**config.mk**
```make
export PLATFORM = ihp-sg13g2
export DESIGN_NAME = dds_ram_sched
export DESIGN_NICKNAME = d
export VERILOG_FILES = /design/src/rtl/dds_ram_sched.sv
export SDC_FILE = /design/constraint.sdc
export NUM_CORES = 1
export LEC_CHECK = 0
export BUFFER_PORTS_ARGS = -buffer_cell sg13g2_buf_2
export CORE_MARGIN = 20
export CORE_UTILIZATION = 53
export DETAILED_ROUTE_END_ITERATION = 8
export PLACE_DENSITY = 0.87
export SYNTH_ARGS = -nofsm -noshare
export SYNTH_HDL_FRONTEND = slang
export SYNTH_SLANG_ARGS = --single-unit
```
**constraint.sdc**
```tcl
create_clock -name clk -period 2.1 [get_ports clk]
set_input_delay 0.105 -clock clk [delete_from_list [all_inputs] [get_ports clk]]
set_output_delay 0.105 -clock clk [all_outputs]
set_load 0.01 [all_outputs]
```
**src/rtl/dds_ram_sched.sv**
```systemverilog
// dds_ram_sched
// Shares one single-port waveform RAM between a host table-load write
// port and a DDS read stream driven by a phase accumulator.
//
// Ports:
//   clk, rst             clock (also the RAM clock) and synchronous active-high reset
//   wr_valid/wr_ready    host write handshake; wr_addr/wr_data carry the write
//   dds_en               1 = run the DDS read stream
//   phase_clr            synchronous clear of the phase accumulator
//   fword                frequency tuning word, added on every read issue
//   dds_valid/dds_data   table sample output (dds_data = ram_douta)
//   ram_wea/ram_addra/ram_dina   registered RAM control, ram_douta RAM read data
//   busy                 high while running or while reads are still in flight
module dds_ram_sched #(
    parameter int ADDR_W  = 10,
    parameter int DATA_W  = 32,
    parameter int PHASE_W = 32,
    parameter int RD_LAT  = 1,
    parameter int WR_GAP  = 8
) (
    input  logic               clk,
    input  logic               rst,
    input  logic               wr_valid,
    output logic               wr_ready,
    input  logic [ADDR_W-1:0]  wr_addr,
    input  logic [DATA_W-1:0]  wr_data,
    input  logic               dds_en,
    input  logic               phase_clr,
    input  logic [PHASE_W-1:0] fword,
    output logic               dds_valid,
    output logic [DATA_W-1:0]  dds_data,
    output logic               ram_wea,
    output logic [ADDR_W-1:0]  ram_addra,
    output logic [DATA_W-1:0]  ram_dina,
    input  logic [DATA_W-1:0]  ram_douta,
    output logic               busy
);

    localparam int GAP_W = $clog2(WR_GAP + 1);
    localparam logic [GAP_W-1:0] GAP_MAX = GAP_W'(WR_GAP);

    typedef enum logic {IDLE, RUN} state_t;
    typedef enum logic [1:0] {SLOT_NOP, SLOT_WR, SLOT_RD} slot_t;

    state_t             state;
    state_t             next_state;
    slot_t              slot;
    logic [PHASE_W-1:0] phase;
    logic [GAP_W-1:0]   gap_cnt;
    logic [RD_LAT:0]    vpipe;

    // State register
    always_ff @(posedge clk) begin
        if (rst) begin
            state <= IDLE;
        end else begin
            state <= next_state;
        end
    end

    // Next-state logic: the mode follows dds_en directly
    always_comb begin
        next_state = dds_en ? RUN : IDLE;
    end

    // Output / slot decision. The slot uses next_state rather than the
    // registered state so that reads stop in the very cycle dds_en drops.
    always_comb begin
        wr_ready = 1'b0;
        slot     = SLOT_NOP;
        if (!rst) begin
            if (next_state == IDLE) begin
                wr_ready = 1'b1;
                if (wr_valid) begin
                    slot = SLOT_WR;
                end
            end else begin
                wr_ready = (gap_cnt == GAP_MAX);
                slot     = (wr_valid && wr_ready) ? SLOT_WR : SLOT_RD;
            end
        end
    end

    // RAM control, phase accumulator, write-gap counter, valid pipe
    always_ff @(posedge clk) begin
        if (rst) begin
            ram_wea   <= 1'b0;
            ram_addra <= '0;
            ram_dina  <= '0;
            phase     <= '0;
            gap_cnt   <= GAP_MAX;
            vpipe     <= '0;
        end else begin
            vpipe <= {vpipe[RD_LAT-1:0], (slot == SLOT_RD)};
            case (slot)
                SLOT_WR: begin
                    ram_wea   <= 1'b1;
                    ram_addra <= wr_addr;
                    ram_dina  <= wr_data;
                    // Gap only counts while running; idle table loads leave
                    // it saturated so the first write in RUN is immediate.
                    if (next_state == RUN) begin
                        gap_cnt <= '0;
                    end
                end
                SLOT_RD: begin
                    ram_wea   <= 1'b0;
                    ram_addra <= phase[PHASE_W-1 -: ADDR_W];
                    phase     <= phase + fword;
                    gap_cnt   <= (gap_cnt == GAP_MAX) ? GAP_MAX : gap_cnt + GAP_W'(1);
                end
                default: begin
                    ram_wea <= 1'b0;
                end
            endcase
            // Clear overrides the increment; a read issued this cycle has
            // already taken its address from the pre-clear phase.
            if (phase_clr) begin
                phase <= '0;
            end
        end
    end

    assign dds_valid = vpipe[RD_LAT];
    assign dds_data  = ram_douta;
    assign busy      = !rst && ((state == RUN) || (next_state == RUN) || (|vpipe));

endmodule

```
==> results.md, run 1 <==
- Via count normalized by instance count: 5.68
- Fmax: 485 MHz
- Setup Total Neg Slack: 0 ps
- Number of distinct standard cells referenced by the synthesized netlist: 39
- Total cell area at the placement stage: 11000 um^2
- Xor-xnor portion of the synthesized cell area: 8.18%
- Maxcap violations: 0
- Path type of the worst min-delay path: primary input to register
- Combined area of the multi-input logic cells: 4840 um^2
- Width of the chip: 174 um
- Clock latency at the later pin of the worst-skew pair: 340 ps
- Antenna viol nets, final: 0
- Compound-Gate Fraction of Synth Area: 13.2%
- Length of the first detailed-routing pass in iterations: 5
- Input/output buffers: 124
- Commonest cells post-synth: 100 x sg13g2_nor2_1, 82 x sg13g2_dfrbpq_1, 61 x sg13g2_nand2_1
- Site row count: 34
- Ports: 189
- Pwr dens: 312 nW/um^2
- Wire length on Metal4: 1420 um
- Violated checks: max-fanout violations
- Cell with the most instances after synthesis: sg13g2_nor2_1
- Antenna diodes: 0
- Post-Synthesis Mean Instance Area: 14.5 um^2
- Synth top area cells: sg13g2_dfrbpq_1 42%, sg13g2_nor2_1 7.6%, sg13g2_xnor2_1 5.8%
- Maximum number of pins on one net before global-route repair: 17
- Placeable core region: 17200 um^2
- Destination of the worst hold path: phase[3]
- Placed cell count: 833
- Proportion of synthesized area in mux cells: 2.84%
- Peak supply drop: 8.43 mV
- Num tapcells: 0
- CP required: 2320 ps
- Cts bufs inserted: 17
- Max-slew headroom: 90.6%
- Drt first-iter violations: 268
- GRT Util Overall: 9.81%
- Count of mapped cells out of synthesis: 661
- Flip-flop cell with the highest count after synthesis: sg13g2_dfrbpq_1
- GPL Wtd Cong: 0.587
- R2r endpoint: phase[31]
- Fraction of final layout cells with drive strength greater than 1: 18.9%
- Clk pin slew, worst setup/hold paths: 30 ps
- Part of the Yosys area used for sequential elements: 41.9%
- Routed wire length on Metal3: 8870 um
- Number of instances on the worst hold path: 3
- Leak pwr: 0.396 uW
- Startpoint of the lowest-slack register-to-register path: phase[0]
- Synthesis Warnings: 1
- Cells along the critical path: a22oi_1 > o21ai_1 > a21o_1 > buf_1 > a21o_1 > a21oi_2 > a21o_2 > a221oi_1 > nor4_1 > or4_1 > o21ai_1 > mux2_1 > mux2_1
- CTS tree: built
- Die ar.: 30400 um^2
- Root cell of the clock tree: sg13g2_buf_4
- Final number of hold-violating endpoints: 0
- Area fraction of the dominant cell type after synthesis: 41.9%
- Non-Filler Cell Area, Final: 12100 um^2
- Critical Path AT: 2280 ps
- Post-layout minimum cycle time: 2060 ps
- Storage cell area: 4030 um^2
- Combinational family with the most area after synthesis: simple AND/OR/NAND/NOR gates
- Critical setup path kind: register to register
- Count of endpoints failing setup in the final report: 0
- Number of max-fanout violations in the final report: 1
- Master of the slowest instance on the critical path: sg13g2_dfrbpq_2
- Post-synthesis sequential element count: 82
- H-tree levels: 4
- Internal reg-to-reg setup slack: 40 ps
- Largest incremental delay on the critical path: 190 ps
- Total power of the final layout: 3780 uW
- Count of fill cells added during filler insertion: 815
- Crit-path max FO: 4
- Remaining routing DRC violations: 0
- Sum of net half-perimeters after detailed placement: 16000 um
- Maximum number of buffers from clock root to sink: 2
- Sort of element at the end of the critical path: register
- Initial standard-cell utilization of the core: 55.7%
- Wire length of the first global-routing pass: 34500 um
- Number of cell instances on the worst register-to-register path: 13
- Synth-to-Final Area Change: 26.4%
- Number of vias in the routed layout: 5179
- Post-Route Skew: 5.95 ps
- Cell accounting for the most synthesized area: sg13g2_dfrbpq_1
- DRT Metal2 WL: 12200 um
- Setup repair after global routing missed its margin: yes
- Final cell count without fillers: 912
- Element type at the critical path start: register
- Worst Max-Slew Pin Slew: 235 ps
- Netlist area before placement: 9580 um^2
- Source of the worst hold timing path: phase_clr
- Status: finished, violations left
- Synthesized-area fraction occupied by and/or/nand/nor cells: 26.1%
- Detailed-route wire length: 22500 um
- Total Nets Final: 1011
- Via count of the first global-routing pass: 5074
- Clock Sink Count: 82
- Average wire length per cell after detail routing: 24.6 um
- Global route total overflow: 0
- Fin crit share: 98.2%
- Number of antenna violations at the first check in global routing: 0
- Die Y-Extent: 174 um
- Number of slew-limit violations in the final report: 0
[cell families (layout without fill, tap and decap cells)]
logic type | Yosys count | in the layout
AND/OR/NAND/NOR | 295 | 295
other | 1 | 82
flip-flops | 82 | 82
AO/OA/AOI/OAI | 123 | 123
multiplexers | 15 | 15
buffers and inverters | 91 | 261
XOR/XNOR | 54 | 54
[power by group]
group          internal, uW  switching [uW]  total [uW]
logic                   223             252         475
clock network           595             461        1060
registers              2210            34.8        2250
[registers in the layout, indices dropped and copies added (netlist names)]
signal	cells
state	1
ram_wea	1
vpipe	2
phase	32
gap_cnt	4
ram_addra	10
ram_dina	32
[area by class of cell]
cell class	instances	area share, %
clock buffers	17	3.24
clock inverters	14	0.630
inverters	19	0.869
multi-input cells	487	39.9
flip-flops and latches	82	33.3
tie cells	82	4.92
repair buffers	211	17.1
[critical path: cells and delay by family (launching register included)]
kind	cells	cell delay, ps
DFF	1	190
AOI/OAI and AO/OA	8	1070
buffers and inverters	1	100
muxes	2	320
and+or+nand+nor	2	270
[per-stage QoR]
step | setup WS, ps | hold WS (ps) | util [%]
6_report | 38.8 | 42.7 | 70.3
5_1_grt | -73.1 | 33.8 | 70.3
4_1_cts | 29.0 | 17.8 | 69.6
3_5_place_dp | 73.1 | 210 | 63.6
3_3_place_gp | 157 | 210 | 63.6
2_1_floorplan | 213 | 201 | -
[how the worst max path moves through the flow]
stage,endpoint,startpoint,cells past startpoint
final,phase[31],phase[0],13
after CTS,phase[13],phase[0],13
after floorplan,phase[31],phase[9],13
after detailed placement,phase[13],phase[0],12
after global placement,phase[13],phase[0],12
after global routing,phase[31],phase[0],13
[timing repair]
item,4_1_cts,5_1_grt
endpoints found under the setup margin,1,7
hold buffers,33,0
hold endpoints to repair,33,0
setup buffers,2,13
gates resized for setup,0,14
pin swaps,1,24
[placed cells by master (no fill, tap or decap), drive strengths merged, types with 15 or more instances in the layout]
master       instances
inv                 33
or2                 18
o21ai               58
nor3                21
buf                195
dlygate4sd3         33
xnor2               38
nor2               103
xor2                16
a21oi               34
dfrbpq              82
nand2               62
mux2                15
nand2b              35
tiehi               82
[routing by layer]
metal | part of all wire (%) | track usage [%] | up-vias
Metal3 | 39 | 13.4 | 216
Metal1 | - | - | 2631
Metal4 | 6.3 | 1.24 | 2
Metal2 | 54 | 26.3 | 2330
Metal5 | 0.018 | 0 | -
Power figures use the tool's default switching activity.
==> inputs of run 2 (changes only) <==
--- a/config.mk
+++ b/config.mk
@@ -9,7 +9,7 @@
 export CORE_MARGIN = 20
 export CORE_UTILIZATION = 53
 export DETAILED_ROUTE_END_ITERATION = 8
-export PLACE_DENSITY = 0.87
+export PLACE_DENSITY = 0.83
 export SYNTH_ARGS = -nofsm -noshare
 export SYNTH_HDL_FRONTEND = slang
 export SYNTH_SLANG_ARGS = --single-unit
==> run 2 against run 1 <==
The flow still finishes with violations (max-fanout violations). Highest routed layer unchanged. Via count shrank 0.25%. Flip-flop and latch count is the same. Power down 0.53%. Cell count increased by 0.88%. Register-to-register slack about the same. Worst hold slack improved by 1.4 ps. Wire length decreased by 1.4%. Largest cell class unchanged.
==> results.md, run 2 (same netlist as run 1, synthesis figures left out) <==
- Final number of hold-violating endpoints: 0 (unchanged)
- GPL Wtd Cong: 0.575 (-2.0%)
- Clk pin slew, worst setup/hold paths: 40 ps (about the same)
- H-tree levels: 4 (unchanged)
- Global route total overflow: 0 (unchanged)
- Peak supply drop: 4.32 mV (-49%)
- Max-slew headroom: 90.6% (about the same)
- Setup repair after global routing missed its margin: yes
- Violated checks: max-fanout violations
- Most congested layer reported by global routing: Metal2
- Post-Route Hold Slack: 44.1 ps (+1.38 ps)
- Cts bufs inserted: 17 (unchanged)
- Sum of net half-perimeters after detailed placement: 16500 um (+3.0%)
- Antenna viol nets, final: 0 (unchanged)
- CP startpoint: phase[14]
- Post-layout minimum cycle time: 2050 ps (-9.34 ps)
- Path type of the worst min-delay path: primary input to register
- Clock latency at the later pin of the worst-skew pair: 340 ps (about the same)
- Clock Sink Count: 82 (unchanged)
- Die Y-Extent: 174 um (unchanged)
- CP required: 2320 ps (about the same)
- Fmax: 487 MHz (+0.46%)
- Count of endpoints failing setup in the final report: 0 (unchanged)
- GRT Util Overall: 9.64% (-0.17 points)
- Grt Metal2 use: 25.6% (-0.77 points)
- Setup Total Neg Slack: 0 ps (unchanged)
- Synth-to-Final Area Change: 27.6%
- Worst slack at placement: 47.8 ps (-25.3 ps)
- Detailed-route wire length: 22200 um (-1.4%)
- Root cell of the clock tree: sg13g2_buf_4
- Most common cell after layout, fill and taps aside: sg13g2_buf_2
- Average wire length per cell after detail routing: 24.1 um (-2.2%)
- Count of fill cells added during filler insertion: 794 (-2.6%)
- Registers with the highest flip-flop counts: phase (32), ram_dina (32), ram_addra (10)
- Length of the first detailed-routing pass in iterations: 4 (-1)
- Remaining routing DRC violations: 0 (unchanged)
- Leak pwr: 0.393 uW (-0.76%)
- Width of the chip: 174 um (unchanged)
- Commonest cells after routing, fill and taps aside: 128 x sg13g2_buf_2, 100 x sg13g2_nor2_1, 82 x sg13g2_tiehi
- Via count of the first global-routing pass: 4966 (-2.1%)
- Crit-path max FO: 4 (unchanged)
- Die ar.: 30400 um^2 (unchanged)
- Element type at the critical path start: register
- Ports: 189 (unchanged)
- Drt first-iter violations: 315 (+18%)
- Status: finished, violations left
- Placeable core region: 17200 um^2 (unchanged)
- Antenna diodes: 0 (unchanged)
- Crit path setup slack, layout: 48.1 ps (+9.34 ps)
- Critical setup path kind: register to register
- Maximum number of buffers from clock root to sink: 2 (unchanged)
- Post-Route Skew: 6.23 ps (+0.277 ps)
- Fraction of final layout cells with drive strength greater than 1: 19.2% (+0.38 points)
- Startpoint of the lowest-slack register-to-register path: phase[14]
- Num tapcells: 0 (unchanged)
- Maxcap violations: 0 (unchanged)
- CTS tree: built
- Fin crit share: 97.7% (-0.44 points)
- Metal3 Resource Use GR: 13.5% (+0.11 points)
- Maximum number of pins on one net before global-route repair: 17 (unchanged)
- Number of slew-limit violations in the final report: 0 (unchanged)
- Sort of element at the end of the critical path: register
- Initial standard-cell utilization of the core: 55.7% (unchanged)
- Wire length of the first global-routing pass: 33800 um (-2.0%)
- Critical Path AT: 2270 ps (about the same)
- Number of antenna violations at the first check in global routing: 0 (unchanged)
- Number of vias in the routed layout: 5166 (-0.25%)
- Source of the worst hold timing path: fword[0]
- Worst Max-Slew Pin Slew: 235 ps (+0.683 ps)
- Global routing Metal4 resource utilization: 1.06% (-0.18 points)
- Input/output buffers: 124 (unchanged)
- Number of max-fanout violations in the final report: 1 (unchanged)
- Via count normalized by instance count: 5.62 (-1.1%)
- Pwr dens: 308 nW/um^2 (-1.5%)
- Total Nets Final: 1019 (+0.79%)
- Site row count: 34 (unchanged)
==> run 2: changes by cell type in the layout (fill, tap and decap cells not counted), sizes merged <==
| cell | before | now |
|---|---|---|
| dlygate4sd3 | 33 | 35 |
| buf | 195 | 201 |
==> run 2: timing repair <==
action                                 CTS  global route
setup endpoints to repair                0             9
endpoints found under the hold margin   34             0
resized for setup                        0            21
hold buffers                            35             0
setup buffers                            0            19
==> run 2: area by class of cell <==
type	count	area, um^2	share of cell area [%]
Clock buffer	17	392	3.21
Clock inverter	14	76.2	0.623
Inverter	19	105	0.861
Multi-Input combinational cell	487	4850	39.7
Sequential cell	82	4030	33.0
Tie cell	82	595	4.87
Timing Repair Buffer	219	2170	17.8
==> run 2: final timing paths <==
kind,to,slack [ps],depth (start not counted)
hold / removal,phase[0],40,4
setup / recovery,phase[31],50,12
setup reg to reg,phase[31],50,12
hold reg to reg,vpipe[1],270,1
==> run 2: routing by layer <==
layer	wire length, um	up-vias
Metal5	9	-
Metal4	1340	2
Metal3	8740	205
Metal2	12100	2307
Metal1	-	2652
==> run 2: metrics by stage <==
| stage | util (%) | instance area, um^2 | total power [uW] | cells |
|---|---|---|---|---|
| 2_1_floorplan | - | 10200 | 2530 | 742 |
| 3_3_place_gp | 63.8 | 11000 | 2660 | 835 |
| 3_5_place_dp | 63.8 | 11000 | 2680 | 835 |
| 4_1_cts | 69.8 | 12000 | 3760 | 901 |
| 5_1_grt | 71.0 | 12200 | 3890 | 920 |
| 6_report | 71.0 | 12200 | 3760 | 920 |
==> run 2: power by group <==
group          switching [uW]  total, uW  internal, uW
Combinational             247        475           228
Clock                     442       1040           595
Sequential               33.4       2250          2210
==> run 2: worst max-delay path, cell delays in order (launching register included) <==
cell and delay (ps):
sg13g2_dfrbpq_2 210, sg13g2_a22oi_1 120, sg13g2_o21ai_1 130, sg13g2_o21ai_1 90, sg13g2_a221oi_1 190, sg13g2_a221oi_1 140
sg13g2_a21o_2 180, sg13g2_a221oi_1 130, sg13g2_nor4_1 100, sg13g2_or4_1 210, sg13g2_o21ai_1 100, sg13g2_mux2_1 190
sg13g2_mux2_1 140
==> inputs of run 3 (changes only) <==
--- a/config.mk
+++ b/config.mk
@@ -9,6 +9,7 @@
 export CORE_MARGIN = 20
 export CORE_UTILIZATION = 53
 export DETAILED_ROUTE_END_ITERATION = 8
+export HOLD_SLACK_MARGIN = 0.1
 export PLACE_DENSITY = 0.83
 export SYNTH_ARGS = -nofsm -noshare
 export SYNTH_HDL_FRONTEND = slang
==> run 3 against run 2 <==
The flow still finishes with violations (max-fanout violations). Largest power group unchanged. Clock power about the same. Global-route usage rose by 0.49 points. Wire length rose by 4.8%. Critical endpoint unchanged. Design area grew 2.5%.
==> results.md, run 3 (same netlist as run 1, synthesis figures left out) <==
- Final number of hold-violating endpoints: 0 (unchanged)
- Initial standard-cell utilization of the core: 55.7% (unchanged)
- Layout Utilization: 72.8% (+1.8 points)
- Sum of net half-perimeters after detailed placement: 16500 um (unchanged)
- Antenna viol nets, final: 0 (unchanged)
- Antenna diodes: 0 (unchanged)
- Most common cell after layout, fill and taps aside: sg13g2_buf_2
- Ports: 189 (unchanged)
- Post-Route Skew: 6.32 ps (+0.0956 ps)
- Commonest cells after routing, fill and taps aside: 128 x sg13g2_buf_2, 100 x sg13g2_nor2_1, 82 x sg13g2_tiehi
- Remaining routing DRC violations: 0 (unchanged)
- GRT Util Overall: 10.1% (+0.49 points)
- Worst Max-Slew Pin Slew: 229 ps (-5.88 ps)
- Source of the worst hold timing path: fword[11]
- Die ar.: 30400 um^2 (unchanged)
- Critical setup path kind: register to register
- CP required: 2320 ps (about the same)
- Clock Sink Count: 82 (unchanged)
- Fin crit share: 98.4% (+0.72 points)
- Max-slew headroom: 90.9% (+0.23 points)
- GPL Wtd Cong: 0.575 (unchanged)
- Average wire length per cell after detail routing: 24.7 um (+2.7%)
- Violated checks: max-fanout violations
- Via count of the first global-routing pass: 5115 (+3.0%)
- Clk pin slew, worst setup/hold paths: 40 ps (about the same)
- Synth-to-Final Area Change: 30.8%
- Status: finished, violations left
- Element type at the critical path start: register
- Die Y-Extent: 174 um (unchanged)
- Site row count: 34 (unchanged)
- Crit-path max FO: 4 (unchanged)
- Master of the slowest instance on the critical path: sg13g2_dfrbpq_2
- Number of antenna violations at the first check in global routing: 0 (unchanged)
- Number of cell instances on the worst register-to-register path: 12 (unchanged)
- Clock latency at the later pin of the worst-skew pair: 330 ps (about the same)
- Count of endpoints failing setup in the final report: 0 (unchanged)
- Maximum number of buffers from clock root to sink: 2 (unchanged)
- Leak pwr: 0.382 uW (-2.7%)
- Placed cell count: 835 (unchanged)
- Pwr dens: 303 nW/um^2 (-1.5%)
- Cells along the critical path: a22oi_1 > o21ai_1 > o21ai_1 > a221oi_1 > a221oi_1 > a21o_2 > a221oi_1 > nor4_1 > or4_1 > o21ai_1 > mux2_1 > mux2_1
- Maxcap violations: 0 (unchanged)
- Via count normalized by instance count: 5.61 (about the same)
- Sort of element at the end of the critical path: register
- Setup repair after global routing missed its margin: yes
- Largest incremental delay on the critical path: 210 ps (about the same)
- H-tree levels: 4 (unchanged)
- Root cell of the clock tree: sg13g2_buf_4
- Non-Filler Cell Area, Final: 12500 um^2 (+2.5%)
- CTS tree: built
- Number of max-fanout violations in the final report: 1 (unchanged)
- Global route total overflow: 0 (unchanged)
- Fraction of final layout cells with drive strength greater than 1: 18.7% (-0.58 points)
- Count of fill cells added during filler insertion: 766 (-3.5%)
- Final cell count without fillers: 938 (+2.0%)
- Startpoint of the lowest-slack register-to-register path: phase[14]
- Number of vias in the routed layout: 5263 (+1.9%)
- CP startpoint: phase[14]
- Registers with the highest flip-flop counts: phase (32), ram_dina (32), ram_addra (10)
- Total Nets Final: 1037 (+1.8%)
- Placeable core region: 17200 um^2 (unchanged)
- Peak supply drop: 6.32 mV (+46%)
- Wire length of the first global-routing pass: 35400 um (+4.7%)
- Detailed-route wire length: 23200 um (+4.8%)
- Number of slew-limit violations in the final report: 0 (unchanged)
- Number of instances on the worst hold path: 5 (+1)
- Post-layout minimum cycle time: 2070 ps (+15.1 ps)
- Post-Route Hold Slack: 131 ps (+87.2 ps)
- Total cell area at the placement stage: 11000 um^2 (unchanged)
- Input/output buffers: 124 (unchanged)
- Num tapcells: 0 (unchanged)
- Path type of the worst min-delay path: primary input to register
- Fmax: 484 MHz (-0.73%)
- Cts bufs inserted: 17 (unchanged)
- Critical Path AT: 2280 ps (about the same)
- Drt first-iter violations: 316 (+0.32%)
- Length of the first detailed-routing pass in iterations: 5 (+1)
- Maximum number of pins on one net before global-route repair: 17 (unchanged)
- Width of the chip: 174 um (unchanged)
-- run 3: cell count changes in the layout (fill, tap and decap cells not counted), sizes merged --
cell / delta
buf: -3
dlygate4sd3: +21
-- run 3: routing by layer --
metal	routed length, um	global-route usage (%)	up-vias
Metal5	9	0	-
Metal4	1620	1.50	2
Metal2	12600	27.1	2348
Metal3	8960	13.8	228
Metal1	-	-	2685
-- run 3: cell type report --
cell class	count	area (um^2)	area share, %
repair buffers	237	2480	19.8
clock buffers	17	392	3.13
multi-input cells	487	4850	38.7
inverters	19	105	0.840
flip-flops and latches	82	4030	32.2
clock inverters	14	76.2	0.608
tie cells	82	595	4.75
-- run 3: path summary, 6_finish.rpt --
path | endpoint | slack (ps)
min | phase[11] | 130
max | phase[31] | 30
max reg2reg | phase[31] | 30
min reg2reg | vpipe[1] | 270
-- run 3: per-stage QoR --
stage                     setup slack, ps  TNS, ps  power [uW]
after floorplan                       213        0        2530
after global placement                146        0        2660
after detailed placement             47.8        0        2680
after CTS                            30.3        0        3790
after global routing                -85.2     -195        3920
final                                33.0        0        3790
-- run 3: report_power, final --
part	internal, uW	switching (uW)	total, uW
registers	2210	34.5	2250
logic	248	257	505
clock network	594	447	1040
total	3060	739	3790
-- run 3: critical path: cells and delay by family, from the launching register on --
kind	cells	cell delay (ps)
AOI/OAI and AO/OA	8	1090
muxes	2	330
and+or+nand+nor	2	310
DFF	1	210
-- run 3: what timing repair did --
action                                  in CTS  in global routing
hold buffers                                56                  0
gates resized for setup                      0                 18
setup buffers                                0                 16
endpoints found under the setup margin       0                  9
hold endpoints to repair                    58                  0
